===== config.mk =====
export PLATFORM = asap7
export DESIGN_NAME = fft_seq_ctrl_flat
export DESIGN_NICKNAME = d
export VERILOG_FILES = /design/src/rtl/fft_seq_ctrl_if.sv /design/src/rtl/fft_seq_ctrl.sv /design/src/flat_wrapper.sv
export SDC_FILE = /design/constraint.sdc
export NUM_CORES = 1
export LEC_CHECK = 0
export ABC_CLOCK_PERIOD_IN_PS = 400
export CAP_MARGIN = 20
export CORE_MARGIN = 1
export CORE_UTILIZATION = 25
export CORNER = TC
export DETAILED_ROUTE_END_ITERATION = 16
export DONT_BUFFER_PORTS = 1
export HOLD_SLACK_MARGIN = 15.0
export PLACE_DENSITY = 0.4
export SETUP_SLACK_MARGIN = 2.0
export SLEW_MARGIN = 20
export SYNTH_ARGS = -nofsm -noshare
export SYNTH_HDL_FRONTEND = slang
export SYNTH_SLANG_ARGS = --single-unit

===== constraint.sdc =====
# times in ps, capacitances in fF
create_clock -name clk_i -period 400 [get_ports clk_i]
set_input_delay 60 -clock clk_i [delete_from_list [all_inputs] [get_ports clk_i]]
set_output_delay 60 -clock clk_i [all_outputs]
set_load 5 [all_outputs]

===== src/rtl/fft_seq_ctrl_if.sv =====
// fft_seq_ctrl_if: handshake, RAM and stream signals of the FFT control sequencer
interface fft_seq_ctrl_if #(parameter int LOG2N = 10);
  logic             start_i;
  logic             unload_i;
  logic             abort_i;
  logic             in_valid_i;
  logic             in_ready_o;
  logic             bf_start_o;
  logic             bf_done_i;
  logic             mem_re_o;
  logic             mem_we_o;
  logic [LOG2N-1:0] mem_addr_o;
  logic [1:0]       mem_wsel_o;
  logic [LOG2N-2:0] tw_idx_o;
  logic             out_valid_o;
  logic             out_ready_i;
  logic             busy_o;
  logic             done_o;
  modport master (
    output start_i, unload_i, abort_i, in_valid_i, bf_done_i, out_ready_i,
    input  in_ready_o, bf_start_o, mem_re_o, mem_we_o, mem_addr_o, mem_wsel_o,
           tw_idx_o, out_valid_o, busy_o, done_o
  );
  modport slave (
    input  start_i, unload_i, abort_i, in_valid_i, bf_done_i, out_ready_i,
    output in_ready_o, bf_start_o, mem_re_o, mem_we_o, mem_addr_o, mem_wsel_o,
           tw_idx_o, out_valid_o, busy_o, done_o
  );
endinterface


===== src/rtl/fft_seq_ctrl.sv =====
// fft_seq_ctrl: load/compute/unload sequencer for an in-place radix-2 DIT FFT
module fft_seq_ctrl #(
  parameter int LOG2N = 10
) (
  input logic           clk_i,
  input logic           rst_ni,
  fft_seq_ctrl_if.slave io
);
  localparam int SW = $clog2(LOG2N);
  localparam logic [3:0] IDLE    = 4'd0;
  localparam logic [3:0] LOAD    = 4'd1;
  localparam logic [3:0] RD_A    = 4'd2;
  localparam logic [3:0] RD_B    = 4'd3;
  localparam logic [3:0] CALC    = 4'd4;
  localparam logic [3:0] WR_A    = 4'd5;
  localparam logic [3:0] WR_B    = 4'd6;
  localparam logic [3:0] DONE    = 4'd7;
  localparam logic [3:0] UNL_RD  = 4'd8;
  localparam logic [3:0] UNL_OUT = 4'd9;
  logic [3:0]       st;
  logic [LOG2N-1:0] k;
  logic [SW-1:0]    s;
  logic [LOG2N-2:0] b;
  logic             first;
  logic [LOG2N-1:0] kr, half, j, addr_a, addr_b;
  logic [LOG2N-2:0] tw;
  logic [SW-1:0]    ts;
  logic             last_k, last_b, last_s;
  // addr_a is b with a zero bit inserted at position s; addr_b sets that bit
  always_comb begin
    for (int i = 0; i < LOG2N; i++) kr[i] = k[LOG2N-1-i];
    half   = LOG2N'(1) << s;
    j      = {1'b0, b} & (half - LOG2N'(1));
    addr_a = (({1'b0, b} >> s) << s << 1) | j;
    addr_b = addr_a | half;
    ts     = SW'(LOG2N - 1) - s;
    tw     = j[LOG2N-2:0] << ts;
    last_k = k == '1;
    last_b = b == '1;
    last_s = s == SW'(LOG2N - 1);
  end
  always_ff @(posedge clk_i or negedge rst_ni) begin
    if (!rst_ni) begin
      st    <= IDLE;
      k     <= '0;
      s     <= '0;
      b     <= '0;
      first <= 1'b0;
    end else if (io.abort_i && st != IDLE) begin
      st    <= IDLE;
      k     <= '0;
      s     <= '0;
      b     <= '0;
      first <= 1'b0;
    end else begin
      first <= st == RD_B;
      case (st)
        IDLE: begin
          if (io.start_i || io.unload_i) begin
            st <= io.start_i ? LOAD : UNL_RD;
            k  <= '0;
            s  <= '0;
            b  <= '0;
          end
        end
        LOAD: begin
          if (io.in_valid_i) begin
            k <= k + LOG2N'(1);
            if (last_k) st <= RD_A;
          end
        end
        RD_A:   st <= RD_B;
        RD_B:   st <= CALC;
        CALC:   if (io.bf_done_i) st <= WR_A;
        WR_A:   st <= WR_B;
        WR_B: begin
          if (!last_b) begin
            b  <= b + (LOG2N-1)'(1);
            st <= RD_A;
          end else if (!last_s) begin
            b  <= '0;
            s  <= s + SW'(1);
            st <= RD_A;
          end else begin
            st <= DONE;
          end
        end
        DONE:   st <= IDLE;
        UNL_RD: st <= UNL_OUT;
        UNL_OUT: begin
          if (io.out_ready_i) begin
            st <= last_k ? IDLE : UNL_RD;
            if (!last_k) k <= k + LOG2N'(1);
          end
        end
        default: st <= IDLE;
      endcase
    end
  end
  assign io.in_ready_o  = st == LOAD;
  assign io.bf_start_o  = st == CALC && first;
  assign io.mem_re_o    = st inside {RD_A, RD_B, UNL_RD};
  assign io.mem_we_o    = (st == LOAD && io.in_valid_i) || st == WR_A || st == WR_B;
  assign io.mem_addr_o  = st == LOAD ? kr :
                          st inside {RD_A, WR_A} ? addr_a :
                          st inside {RD_B, WR_B} ? addr_b :
                          st == UNL_RD ? k : '0;
  assign io.mem_wsel_o  = st == WR_A ? 2'd1 : st == WR_B ? 2'd2 : 2'd0;
  assign io.tw_idx_o    = st inside {RD_A, RD_B, CALC, WR_A, WR_B} ? tw : '0;
  assign io.out_valid_o = st == UNL_OUT;
  assign io.busy_o      = st != IDLE;
  assign io.done_o      = st == DONE;
endmodule


===== src/flat_wrapper.sv =====
// flat-port wrapper written by rule: the top's interface ports become plain ports
module fft_seq_ctrl_flat 
#(
  parameter int LOG2N = 10
)
  (clk_i, rst_ni, io_start_i, io_unload_i, io_abort_i, io_in_valid_i, io_bf_done_i, io_out_ready_i, io_in_ready_o, io_bf_start_o, io_mem_re_o, io_mem_we_o, io_mem_addr_o, io_mem_wsel_o, io_tw_idx_o, io_out_valid_o, io_busy_o, io_done_o);
  fft_seq_ctrl_if #(.LOG2N(LOG2N)) io_i ();
  input logic clk_i;
  input logic rst_ni;
  input wire logic [$bits(io_i.start_i)-1:0] io_start_i;
  input wire logic [$bits(io_i.unload_i)-1:0] io_unload_i;
  input wire logic [$bits(io_i.abort_i)-1:0] io_abort_i;
  input wire logic [$bits(io_i.in_valid_i)-1:0] io_in_valid_i;
  input wire logic [$bits(io_i.bf_done_i)-1:0] io_bf_done_i;
  input wire logic [$bits(io_i.out_ready_i)-1:0] io_out_ready_i;
  output wire logic [$bits(io_i.in_ready_o)-1:0] io_in_ready_o;
  output wire logic [$bits(io_i.bf_start_o)-1:0] io_bf_start_o;
  output wire logic [$bits(io_i.mem_re_o)-1:0] io_mem_re_o;
  output wire logic [$bits(io_i.mem_we_o)-1:0] io_mem_we_o;
  output wire logic [$bits(io_i.mem_addr_o)-1:0] io_mem_addr_o;
  output wire logic [$bits(io_i.mem_wsel_o)-1:0] io_mem_wsel_o;
  output wire logic [$bits(io_i.tw_idx_o)-1:0] io_tw_idx_o;
  output wire logic [$bits(io_i.out_valid_o)-1:0] io_out_valid_o;
  output wire logic [$bits(io_i.busy_o)-1:0] io_busy_o;
  output wire logic [$bits(io_i.done_o)-1:0] io_done_o;
  assign io_i.start_i = io_start_i;
  assign io_i.unload_i = io_unload_i;
  assign io_i.abort_i = io_abort_i;
  assign io_i.in_valid_i = io_in_valid_i;
  assign io_i.bf_done_i = io_bf_done_i;
  assign io_i.out_ready_i = io_out_ready_i;
  assign io_in_ready_o = io_i.in_ready_o;
  assign io_bf_start_o = io_i.bf_start_o;
  assign io_mem_re_o = io_i.mem_re_o;
  assign io_mem_we_o = io_i.mem_we_o;
  assign io_mem_addr_o = io_i.mem_addr_o;
  assign io_mem_wsel_o = io_i.mem_wsel_o;
  assign io_tw_idx_o = io_i.tw_idx_o;
  assign io_out_valid_o = io_i.out_valid_o;
  assign io_busy_o = io_i.busy_o;
  assign io_done_o = io_i.done_o;
  fft_seq_ctrl #(.LOG2N(LOG2N)) u_core (.clk_i(clk_i), .rst_ni(rst_ni), .io(io_i));
endmodule

* Word level (Yosys, flattened, before mapping) *
Index checks and enable logic that the tools add are counted.

word-level totals
  bits in registers = 28
  input port bits = 8

cells by class
  add/sub/neg operators = 5
  eq/ne operators = 21
  shift operators = 4
  muxes and demuxes = 35
  bitwise operators = 3
  reductions and logical operators = 18

operator list
  operator               number
  $mux 10                9
  $mux 4                 13
  $mux 9                 5
  $pmux 4 s9             1
  $pmux 10 s3            1
  $or 10x10->10          2
  $pmux 9 s2             1
  $eq 4x3->1 const B     4
  $eq 4x4->1 const B     3
  $add 10x1->10 const B  1
  $and 9x10->10          1
  $eq 10x10->1 const B   1
  $reduce_and 5->1       2
  $shl 1x4->10 const A   1
  $shl 10x4->9           1
  $shr 9x4->10           1
  $sub 10x1->10 const B  1
  $add 9x1->9 const B    1
  $eq 9x9->1 const B     1
  $ne 3x1->1 const B     3
  $ne 3x2->1 const B     3
  $shl 9x4->9            1
  $eq 4x2->1 const B     2
  $pmux 4 s2             1
  17 further kinds       26

* Depth between registers and ports, before layout *
Gate-level depths: netlist of the first run.

  word-level depth = 8
  mapped depth = 9
  gate-level depth less buffers = 7

* Least setup slack after synthesis of the first run *
No wires, ideal clock.

  path type = register to output
  start = reg u_core.s[2]
  end = out io_mem_addr_o[9]
  data arrival time = 334.6 ps
  required time = 340.0 ps
  setup slack = 5.4 ps
  cell stages (with the launch flop) = 9
  cell sequence = DFFASRHQNx1 -> BUFx2 -> INVx1 -> NAND2x1 -> OA222x2 -> OR4x1 -> OA211x2 -> OA211x2 -> AOI211x1

between the ends
  longest elaborated chain between the ends = 8
  elaborated cells between the ends (all ways) = 10

RTL lines
  what                    line                 text
  from (decl)             fft_seq_ctrl.sv:22   logic [SW-1:0] s;
  from (signal assigned)  fft_seq_ctrl.sv:82   s <= s + SW'(1);
  $shl 1x4->10            fft_seq_ctrl.sv:32   half = LOG2N'(1) << s;
  $sub 10x1->10           fft_seq_ctrl.sv:33   j = {1'b0, b} & (half - LOG2N'(1));
  $and 9x10->10           fft_seq_ctrl.sv:33
  $or 10x10->10           fft_seq_ctrl.sv:34   addr_a = (({1'b0, b} >> s) << s << 1) | j;
  $or 10x10->10           fft_seq_ctrl.sv:35   addr_b = addr_a | half;
  $mux 10                 fft_seq_ctrl.sv:106  st inside {RD_B, WR_B} ? addr_b :
  $mux 10 *               fft_seq_ctrl.sv:105  st inside {RD_A, WR_A} ? addr_a :
  $mux 10 *               fft_seq_ctrl.sv:104  assign io.mem_addr_o = st == LOAD ? kr :
  to (decl)               flat_wrapper.sv:20   output wire logic [$bits(io_i.mem_addr_o)-1:0] io_mem_addr_o;

Every way passes the cells marked *; elsewhere a longest branch is shown, timed or not.

* Worst setup path in the final report of the first run *
  start = reg u_core.s[1]
  end = out io_mem_addr_o[9]

The elaborated chain is that of the path after synthesis.

==> flow_metrics.env, run 1 <==
export IMPL_drt_drc_violations_left=0
export IMPL_portBuffers=0
export IMPL_start_kind="register"
export IMPL_ys_flop_type="DFFASRHQNx1"
export IMPL_worst_r2r_path_depth=8
export IMPL_cp_required_ps=340
export IMPL_final_nets=520
export IMPL_reg2reg_setup_slack_ps=19
export IMPL_gr_max_usage_layer="M2"
export IMPL_post_route_util_pct=30.6
export IMPL_clock_path_buffers=2
export IMPL_initial_utilization_pct=25.2
export IMPL_viasPerCell=7.30
export IMPL_syn_area_um2=49.9
export IMPL_seqCellArea_um2=10.6
export IMPL_p_clk_share_pct=6.9
export IMPL_critPathBufInv=3
export IMPL_violations="setup timing"
export IMPL_grt_first_pass_wirelength_um=2240
export IMPL_clock_sinks=28
export IMPL_place_area_um2=55.7
export IMPL_clock_latency_ps=58
export IMPL_cap_violations=0
export IMPL_slew_viol_final=0
export IMPL_yosysUniqueCellTypes=47
export IMPL_rsz0062_at_grt="yes"
export IMPL_arrival_ps=386
export IMPL_fmax_ghz=2.24
export IMPL_combPwrFrac_pct=80.4
export IMPL_seq_power_share_pct=12.7
export IMPL_peakVddDrop_uv=2460
export IMPL_switching_power_uw=315
export IMPL_setup_violations=10
export IMPL_synth_top_area_share_pct=21.3
export IMPL_die_area_um2=260
export IMPL_intPower_uw=312
export IMPL_grt_usage_pct=6.70
export IMPL_crit_family="compound AO/OA/AOI/OAI gates"
export IMPL_wl_per_cell_um=2.40
export IMPL_grt_pass1_vias=4012
export IMPL_crit_fanout=7
export IMPL_gp_congestion=0.579
export IMPL_worstMarginPinSlew_ps=134
export IMPL_synth_warnings=1
export IMPL_finalCriticalPeriod_ps=446
export IMPL_final_common_cell="BUFx3"
export IMPL_syn_inst=431
export IMPL_ys_ff_latch=28
export IMPL_cts_tree="done"
export IMPL_synthArstFlopShare_pct=100
export IMPL_outcome="complete, but fails checks"
export IMPL_final_hold_viol_count=0
export IMPL_final_cell_mix="BUFx3, AO21x1, INVx1"
export IMPL_postRouteAntennaNets=0
export IMPL_cpMaxStageDelayCell="DFFASRHQNx1"
export IMPL_grt_use_m3_pct=13.6
export IMPL_drive_above_1_share_pct=43.8
export IMPL_synth_area_leaders="DFFASRHQNx1, AO21x1, NAND2x1, OA211x2, OA21x2"
export IMPL_end_kind="output port"
export IMPL_fin_cells=615
export IMPL_ys_seq_area_share_pct=21.3
export IMPL_io_pins=36
export IMPL_cts_root_buf="BUFx4"
export IMPL_core_area_um2=198
export IMPL_worstSetupPathType="reg -> out"
export IMPL_htree_levels=1
export IMPL_vias=4487
export IMPL_synth_avg_cell_area_um2=0.116
export IMPL_hold_path_class="in -> async"
export IMPL_num_rows=52
export IMPL_clk_pin_slew_ps=33
export IMPL_cts_buffers=3
export IMPL_worstPathCellList="BUFx6f, AND2x4, AO21x1, BUFx3, OA222x2, AO21x1, OA211x2, OA211x2, AOI211x1, BUFx6f"
export IMPL_fin_ws_ps=-46.0
export IMPL_r2r_start="u_core.b[6]"
export IMPL_m4_usage_pct=0.855
export IMPL_hold_slack_ps=17.4
export IMPL_syn_to_final_growth_pct=21.3
export IMPL_dp_cells=578
export IMPL_fin_crit_sh_pct=111
export IMPL_dr_pass1_iters=4
export IMPL_grt_max_degree=29
export IMPL_die_x_um=16.1
export IMPL_reg2reg_to="u_core.b[6]"
export IMPL_overflow=0
export IMPL_swShare_pct=50.2
export IMPL_crit_path_max_incr_delay_ps=69
export IMPL_antenna_cells=0
export IMPL_final_area_um2=60.5
export IMPL_relSlewSlack_pct=58.2
export IMPL_powerDensity_nw_per_um2=10400
export IMPL_multi_input_area_um2=34.7
export IMPL_p_leak_nw=63.0
export IMPL_synth_top_cell_by_area="DFFASRHQNx1"
export IMPL_fin_worst_skew_ps=4.56
export IMPL_dpl_hpwl_um=1130
export IMPL_drt_iter0_drc=164
export IMPL_die_h_um=16.1
export IMPL_m2_usage_pct=16.7
export IMPL_nFillCells=1003
export IMPL_wl_um=1480
cells by family after synthesis:
| logic type | synth area share, % |
|---|---|
| and+or+nand+nor | 31.2 |
| AOI/OAI and AO/OA | 35.4 |
| buffers and inverters | 10.5 |
| DFF | 21.3 |
| xor gates and xnor gates | 1.61 |
| other | 0.0876 |
stage by stage:
step / total power [mW] / TNS (ps) / worst slack, ps
detailed placement: 0.555 / 0 / 9.81
global placement: 0.555 / 0 / 11.2
global route: 0.656 / -377 / -57.2
floorplan: 0.478 / 0 / 5.42
finish: 0.627 / -268 / -46.0
CTS: 0.624 / -262 / -46.2
power by group through the flow:
stage	registers (mW)	logic [mW]	clock network (mW)
floorplan	0.0810	0.397	0
global placement	0.0825	0.473	0
detailed placement	0.0826	0.473	0
CTS	0.0798	0.500	0.0442
global route	0.0808	0.528	0.0472
finish	0.0799	0.504	0.0430
final cells by class:
cell class	count	area share, %
multi-input cells	329	57.3
flip-flops and latches	28	17.5
repair buffers	88	14.9
well taps	104	5.01
inverters	33	2.53
tie cells	28	2.02
clock buffers	3	0.506
clock inverters	1	0.120
repair inverters	1	0.0963
cell usage after synthesis, types with 7 or more instances:
cell	instances
AND2x2	27
AND3x1	25
AO21x1	51
AO32x1	7
AOI21x1	9
BUFx2	25
BUFx6f	9
DFFASRHQNx1	28
INVx1	32
NAND2x1	31
NOR2x1	23
OA211x2	22
OA21x2	25
OA222x2	8
OAI21x1	13
OAI22x1	7
OR2x2	14
OR3x1	19
state kept, by name (all words and copies together), names as in the netlist:
signal        count
u_core.k         10
u_core.b          9
u_core.first      1
u_core.s          4
u_core.st         4
how the worst max path moves through the flow:
stage                startpoint               end  cells after the start
floorplan           u_core.s[2]  io_mem_addr_o[9]                      8
global placement    u_core.s[1]  io_mem_addr_o[9]                      9
detailed placement  u_core.s[1]  io_mem_addr_o[9]                      9
CTS                 u_core.s[0]  io_mem_addr_o[9]                      9
global route        u_core.s[0]  io_mem_addr_o[9]                      9
finish              u_core.s[1]  io_mem_addr_o[9]                     10
routing by layer:
| metal | routed length, um | up-vias |
|---|---|---|
| M2 | 637 | 2517 |
| M4 | 99 | 25 |
| M6 | 0 | 0 |
| M5 | 26 | 0 |
| M1 | - | 1698 |
| M3 | 715 | 247 |
| M7 | 0 | - |
timing repair:
item	4_1_cts	5_1_grt
gates cloned	2	2
endpoints found under the setup margin	13	16
setup buffers	19	11
endpoints found under the hold margin	29	0
hold buffers	2	0
gates resized for setup	17	19
pin swaps	20	20
Power figures use the tool's default switching activity.
==> run 2, diff against run 1 <==
--- a/config.mk
+++ b/config.mk
@@ -8,4 +8,5 @@
 export ABC_CLOCK_PERIOD_IN_PS = 400
 export CAP_MARGIN = 20
+export CORE_ASPECT_RATIO = 1.25
 export CORE_MARGIN = 1
 export CORE_UTILIZATION = 25
--- a/constraint.sdc
+++ b/constraint.sdc
@@ -3,3 +3,3 @@
 set_input_delay 60 -clock clk_i [delete_from_list [all_inputs] [get_ports clk_i]]
 set_output_delay 60 -clock clk_i [all_outputs]
-set_load 5 [all_outputs]
+set_load 0.5 [all_outputs]
==> run 2 against run 1 <==
Net effect:
- the run still ends with setup timing unresolved
- sequential power rose by 4.5%
- critical path type unchanged
- total power fell by 8.1%
- cell count rose by 0.65%
- register-to-register slack got worse by 4 ps
- via count rose by 1.5%
- utilization fell by 0.48 points
- critical path depth fell by 2
- sequential cell count did not move
- combinational power fell by 11%
==> flow_metrics.env, run 2 (synthesis results as in run 1) <==
export IMPL_finalCriticalPeriod_ps=427
export IMPL_wl_per_cell_um=2.43
export IMPL_grt_first_pass_wirelength_um=2270
export IMPL_drt_iter0_drc=151
export IMPL_hold_path_class="in -> async"
export IMPL_vias=4556
export IMPL_grt_max_degree=29
export IMPL_arrival_ps=367
export IMPL_htree_levels=1
export IMPL_gp_congestion=0.580
export IMPL_initial_utilization_pct=25.3
export IMPL_finalSetupTns_ps=-150
export IMPL_outcome="complete, but fails checks"
export IMPL_core_area_um2=197
export IMPL_fin_cells=619
export IMPL_dpl_hpwl_um=1140
export IMPL_fin_crit_sh_pct=107
export IMPL_die_x_um=14.6
export IMPL_clock_sinks=28
export IMPL_dr_pass1_iters=4
export IMPL_power_uw=576
export IMPL_wl_um=1510
export IMPL_multi_input_area_um2=34.5
export IMPL_clock_latency_ps=59
export IMPL_antenna_cells=0
export IMPL_crit_path_max_incr_delay_ps=78
export IMPL_slew_viol_final=0
export IMPL_setup_violations=9
export IMPL_relSlewSlack_pct=57.8
export IMPL_crit_fanout=12
export IMPL_drive_above_1_share_pct=42.5
export IMPL_final_common_cell="BUFx3"
export IMPL_powerDensity_nw_per_um2=9710
export IMPL_clk_pin_slew_ps=35
export IMPL_cpMaxStageDelayCell="DFFASRHQNx1"
export IMPL_worstMarginPinSlew_ps=135
export IMPL_fin_worst_skew_ps=6.44
export IMPL_fin_ws_ps=-27.4
export IMPL_crit_path_frequent_cell="OA211x2"
export IMPL_dp_cells=583
export IMPL_violations="setup timing"
export IMPL_portBuffers=0
export IMPL_seqCellArea_um2=10.6
export IMPL_final_nets=512
export IMPL_rsz0062_at_grt="yes"
export IMPL_overflow=0
export IMPL_peakVddDrop_uv=2340
export IMPL_cts_tree="done"
export IMPL_cts_buffers=3
export IMPL_p_leak_nw=59.4
export IMPL_worstPathCellList="BUFx3, NAND2x1, OA211x2, AO32x1, AOI221x1, OA211x2, OA211x2, AOI211x1"
export IMPL_die_h_um=17.8
export IMPL_largest_reg_flops=10
export IMPL_grt_usage_pct=6.83
export IMPL_final_cell_mix="BUFx3, AO21x1, INVx1"
export IMPL_cp_required_ps=340
export IMPL_postRouteAntennaNets=0
export IMPL_cap_violations=0
export IMPL_grt_pass1_vias=4133
export IMPL_io_pins=36
export IMPL_top_register="u_core.k"
export IMPL_viasPerCell=7.36
export IMPL_clock_path_buffers=2
export IMPL_final_hold_viol_count=0
export IMPL_worstSetupPathType="reg -> out"
export IMPL_drt_drc_violations_left=0
export IMPL_end_kind="output port"
export IMPL_syn_to_final_growth_pct=18.9
export IMPL_cts_root_buf="BUFx4"
export IMPL_die_area_um2=261
export IMPL_nFillCells=998
export IMPL_start_kind="register"
export IMPL_fmax_ghz=2.34
export IMPL_num_rows=58
export IMPL_biggestRegsByFlops="u_core.k: 10 flops, u_core.b: 9 flops"
-- run 2: cell types whose count changed in the layout (fill, tap and decap cells not counted), moves of 2 or more --
cell,before,now
AND2x2,23,25
AND2x4,6,4
AND3x2,0,2
AO21x1,46,48
AO21x2,5,3
BUFx3,65,70
BUFx4,5,3
BUFx6f,16,6
INVx2,4,2
-- run 2: path summary, 6_finish.rpt --
kind / start / slack (ps) / cells past startpoint / end
max in group asynchronous: rst_ni / 350 / 1 / u_core.k[6]
hold / removal: rst_ni / 21 / 1 / u_core.b[7]
setup / recovery: u_core.s[0] / -27 / 8 / io_mem_addr_o[9]
setup reg to reg: u_core.b[6] / 15 / 9 / u_core.s[2]
min in group clk_i: io_abort_i / 21 / 2 / u_core.first
hold reg to reg: u_core.k[8] / 69 / 1 / u_core.k[8]
-- run 2: what timing repair did --
action / 4_1_cts / 5_1_grt
pin swaps: 18 / 11
endpoints found under the setup margin: 13 / 14
hold buffers: 2 / 0
gates cloned: 0 / 0
hold endpoints to repair: 29 / 0
gates resized for setup: 17 / 5
setup buffers: 27 / 3
-- run 2: final cells by class --
| type | count | area share (%) |
|---|---|---|
| well taps | 116 | 5.70 |
| tie cells | 28 | 2.06 |
| repair buffers | 81 | 13.1 |
| clock inverters | 1 | 0.123 |
| flip-flops and latches | 28 | 17.9 |
| clock buffers | 3 | 0.516 |
| inverters | 33 | 2.53 |
| multi-input cells | 329 | 58.1 |
-- run 2: where the power goes --
| part | total [mW] | leakage [nW] | internal (mW) | switching (mW) |
|---|---|---|---|---|
| sequential | 0.0835 | 4.05 | 0.0708 | 0.0126 |
| clock | 0.0421 | 0.435 | 0.0148 | 0.0272 |
| combinational | 0.451 | 54.9 | 0.214 | 0.237 |
-- run 2: per-stage QoR --
stage	setup slack [ps]	instance area, um2	utilization [%]	hold slack, ps
floorplan	31.8	51.1	-	38.8
global placement	5.46	55.2	28.0	39.9
detailed placement	0.228	55.2	28.0	39.8
CTS	-26.4	58.7	29.8	20.1
global route	-39.6	59.3	30.1	20.9
finish	-27.4	59.3	30.1	21.1
-- run 2: critical path: cells and delay by family (launching register included) --
kind	cells	cell delay (ps)
DFF	1	78
and+or+nand+nor	1	21
AOI/OAI and AO/OA	6	170
buffers and inverters	1	39
-- run 2: layer usage --
metal  part of all wire, %  wire length (um)  track usage, %
M6                       0                 0               0
M3                      52               780            15.0
M2                      40               608            15.8
M7                       0                 0               0
M4                     6.2                93           0.905
M5                     1.6                24            1.15
==> run 3, diff against run 2 <==
ABC_CLOCK_PERIOD_IN_PS = 390   (was 400)
PLACE_DENSITY = 0.41   (was 0.4)
clock period = 390 ps   (was 400 ps; I/O delays follow)
==> run 3 against run 2 <==
Net effect:
- the run still ends with setup timing unresolved
- total power rose by 3.1%
- combinational power rose by 4%
- first-iteration DRC count fell by 11%
- sequential share of layout area fell by 0.49 points
- routed wire length rose by 0.66%
- cell area rose by 2.8%
- via count rose by 3.0%
- utilization rose by 0.85 points
- critical endpoint unchanged
- highest routed layer unchanged
==> flow_metrics.env, run 3 (synthesis results as in run 1) <==
export IMPL_grt_usage_pct=6.80
export IMPL_final_cell_mix="BUFx3, AO21x1, INVx1, DFFASRHQNx1, TIEHIx1"
export IMPL_grt_max_degree=29
export IMPL_core_area_um2=197
export IMPL_cts_tree="done"
export IMPL_multi_input_area_um2=34.4
export IMPL_clock_latency_ps=58
export IMPL_grt_pass1_vias=4101
export IMPL_crit_family="compound AO/OA/AOI/OAI gates"
export IMPL_dp_cells=592
export IMPL_htree_levels=1
export IMPL_holdPathEnd="u_core.first"
export IMPL_cpMaxStageDelayCell="DFFASRHQNx1"
export IMPL_wl_m3_um=789
export IMPL_critPathBufInv=1
export IMPL_worst_r2r_path_depth=8
export IMPL_biggestRegsByFlops="u_core.k: 10 flops, u_core.b: 9 flops"
export IMPL_p_clk_share_pct=7.4
export IMPL_die_x_um=14.6
export IMPL_end_kind="output port"
export IMPL_num_rows=58
export IMPL_worstPathCellList="BUFx6f, AND2x4, AO21x1, OA222x2, OR4x1, OA211x2, OA211x2, AOI211x1"
export IMPL_fin_worst_skew_ps=4.50
export IMPL_dpl_hpwl_um=1150
export IMPL_arrival_ps=367
export IMPL_initial_utilization_pct=25.3
export IMPL_reg2reg_setup_slack_ps=13
export IMPL_clock_path_buffers=2
export IMPL_antenna_cells=0
export IMPL_reg2reg_to="u_core.b[6]"
export IMPL_drt_m2_wl_um=595
export IMPL_p_leak_nw=63.3
export IMPL_violations="setup timing"
export IMPL_die_area_um2=261
export IMPL_dr_pass1_iters=4
export IMPL_worstSetupPathType="reg -> out"
export IMPL_powerDensity_nw_per_um2=9740
export IMPL_nFillCells=1038
export IMPL_final_common_cell="BUFx3"
export IMPL_min_delay_start="io_abort_i"
export IMPL_top_register="u_core.k"
export IMPL_portBuffers=0
export IMPL_io_pins=36
export IMPL_postRouteAntennaNets=0
export IMPL_rsz0062_at_grt="yes"
export IMPL_vias=4692
export IMPL_grt_first_pass_wirelength_um=2250
export IMPL_final_hold_viol_count=0
export IMPL_intPower_uw=308
export IMPL_wl_m4_um=93
export IMPL_crit_fanout=8
export IMPL_clk_pin_slew_ps=33
export IMPL_overflow=0
export IMPL_whs_path_depth=2
export IMPL_wl_um=1520
export IMPL_crit_path_max_incr_delay_ps=74
export IMPL_final_nets=529
export IMPL_cap_violations=0
export IMPL_combPwrFrac_pct=78.6
export IMPL_finalCriticalPeriod_ps=425
export IMPL_worstMarginPinSlew_ps=136
export IMPL_cts_root_buf="BUFx4"
export IMPL_relSlewSlack_pct=57.4
export IMPL_fmax_ghz=2.35
export IMPL_cts_buffers=3
export IMPL_hold_slack_ps=17.9
export IMPL_fin_cells=636
export IMPL_setup_violations=10
export IMPL_wl_per_cell_um=2.38
export IMPL_r2r_start="u_core.b[5]"
export IMPL_viasPerCell=7.38
export IMPL_outcome="complete, but fails checks"
export IMPL_crit_path_frequent_cell="OA211x2"
export IMPL_finalSetupTns_ps=-221
export IMPL_largest_reg_flops=10
export IMPL_die_h_um=17.8
export IMPL_place_area_um2=56.0
export IMPL_cp_required_ps=332
export IMPL_seqCellArea_um2=10.6
export IMPL_clock_sinks=28
export IMPL_start_kind="register"
export IMPL_post_place_ws_ps=9.46
export IMPL_peakVddDrop_uv=2140
export IMPL_final_area_um2=61.0
export IMPL_syn_to_final_growth_pct=22.2
export IMPL_fin_crit_sh_pct=109
export IMPL_switching_power_uw=286
export IMPL_hold_path_class="in -> reg"
export IMPL_drive_above_1_share_pct=44.4
export IMPL_fin_ws_ps=-35.2
export IMPL_gp_congestion=0.601
export IMPL_drt_drc_violations_left=0
export IMPL_drt_iter0_drc=135
export IMPL_seq_power_share_pct=14.0
export IMPL_swShare_pct=48.1
export IMPL_slew_viol_final=0
==> run 3: changes by cell type in the layout (fill, tap and decap cells not counted), sizes merged <==
cell and change:
BUF +16, INV +1
==> run 3: area by class of cell <==
class / instances / share of cell area, %
tie cells: 28 / 2.01
multi-input cells: 329 / 56.4
flip-flops and latches: 28 / 17.4
inverters: 33 / 2.56
repair inverters: 1 / 0.0956
well taps: 116 / 5.54
clock inverters: 1 / 0.119
repair buffers: 97 / 15.4
clock buffers: 3 / 0.502
==> run 3: worst register-to-register path, delay by kind of cell (launching register included) <==
| kind | cells | stage delay [ps] |
|---|---|---|
| xor gates and xnor gates | 1 | 38 |
| buffers and inverters | 1 | 34 |
| DFF | 1 | 87 |
| and+or+nand+nor | 6 | 206 |
==> run 3: layer usage <==
layer | vias to the layer above | share of wire [%] | GRT usage, %
M7 | - | 0 | 0
M1 | 1716 | - | -
M5 | 0 | 2.5 | 1.64
M4 | 32 | 6.1 | 0.997
M2 | 2701 | 39 | 15.5
M6 | 0 | 0 | 0
M3 | 243 | 52 | 14.7
==> run 3: worst max-delay path by stage <==
stage	startpoint	to	slack (ps)	depth (start not counted)
finish	u_core.s[1]	io_mem_addr_o[9]	-35	8
global route	u_core.s[1]	io_mem_addr_o[9]	-45	8
CTS	u_core.s[1]	io_mem_addr_o[9]	-40	8
detailed placement	u_core.s[1]	io_tw_idx_o[6]	9	7
global placement	u_core.s[1]	io_tw_idx_o[6]	15	7
floorplan	u_core.s[2]	io_mem_addr_o[9]	23	8
==> run 3: what timing repair did <==
action                     in CTS  in global routing
hold endpoints to repair       29                  0
pin swaps                      12                 23
gates cloned                    1                  1
hold buffers                    2                  0
gates resized for setup        23                  9
setup buffers                  19                 18
setup endpoints to repair      13                 12
==> run 3: power by group through the flow <==
stage	Combinational (mW)	Sequential [mW]	Clock, mW
2_1_floorplan	0.368	0.0831	0
3_3_place_gp	0.435	0.0873	0
3_5_place_dp	0.435	0.0877	0
4_1_cts	0.459	0.0836	0.0451
5_1_grt	0.490	0.0844	0.0478
6_report	0.467	0.0834	0.0439
==> run 3: stage by stage <==
step / utilization [%] / total power [mW]
after global routing: 31.0 / 0.622
final: 31.0 / 0.594
after CTS: 30.0 / 0.588
after floorplan: - / 0.451
after detailed placement: 28.4 / 0.523
after global placement: 28.4 / 0.522
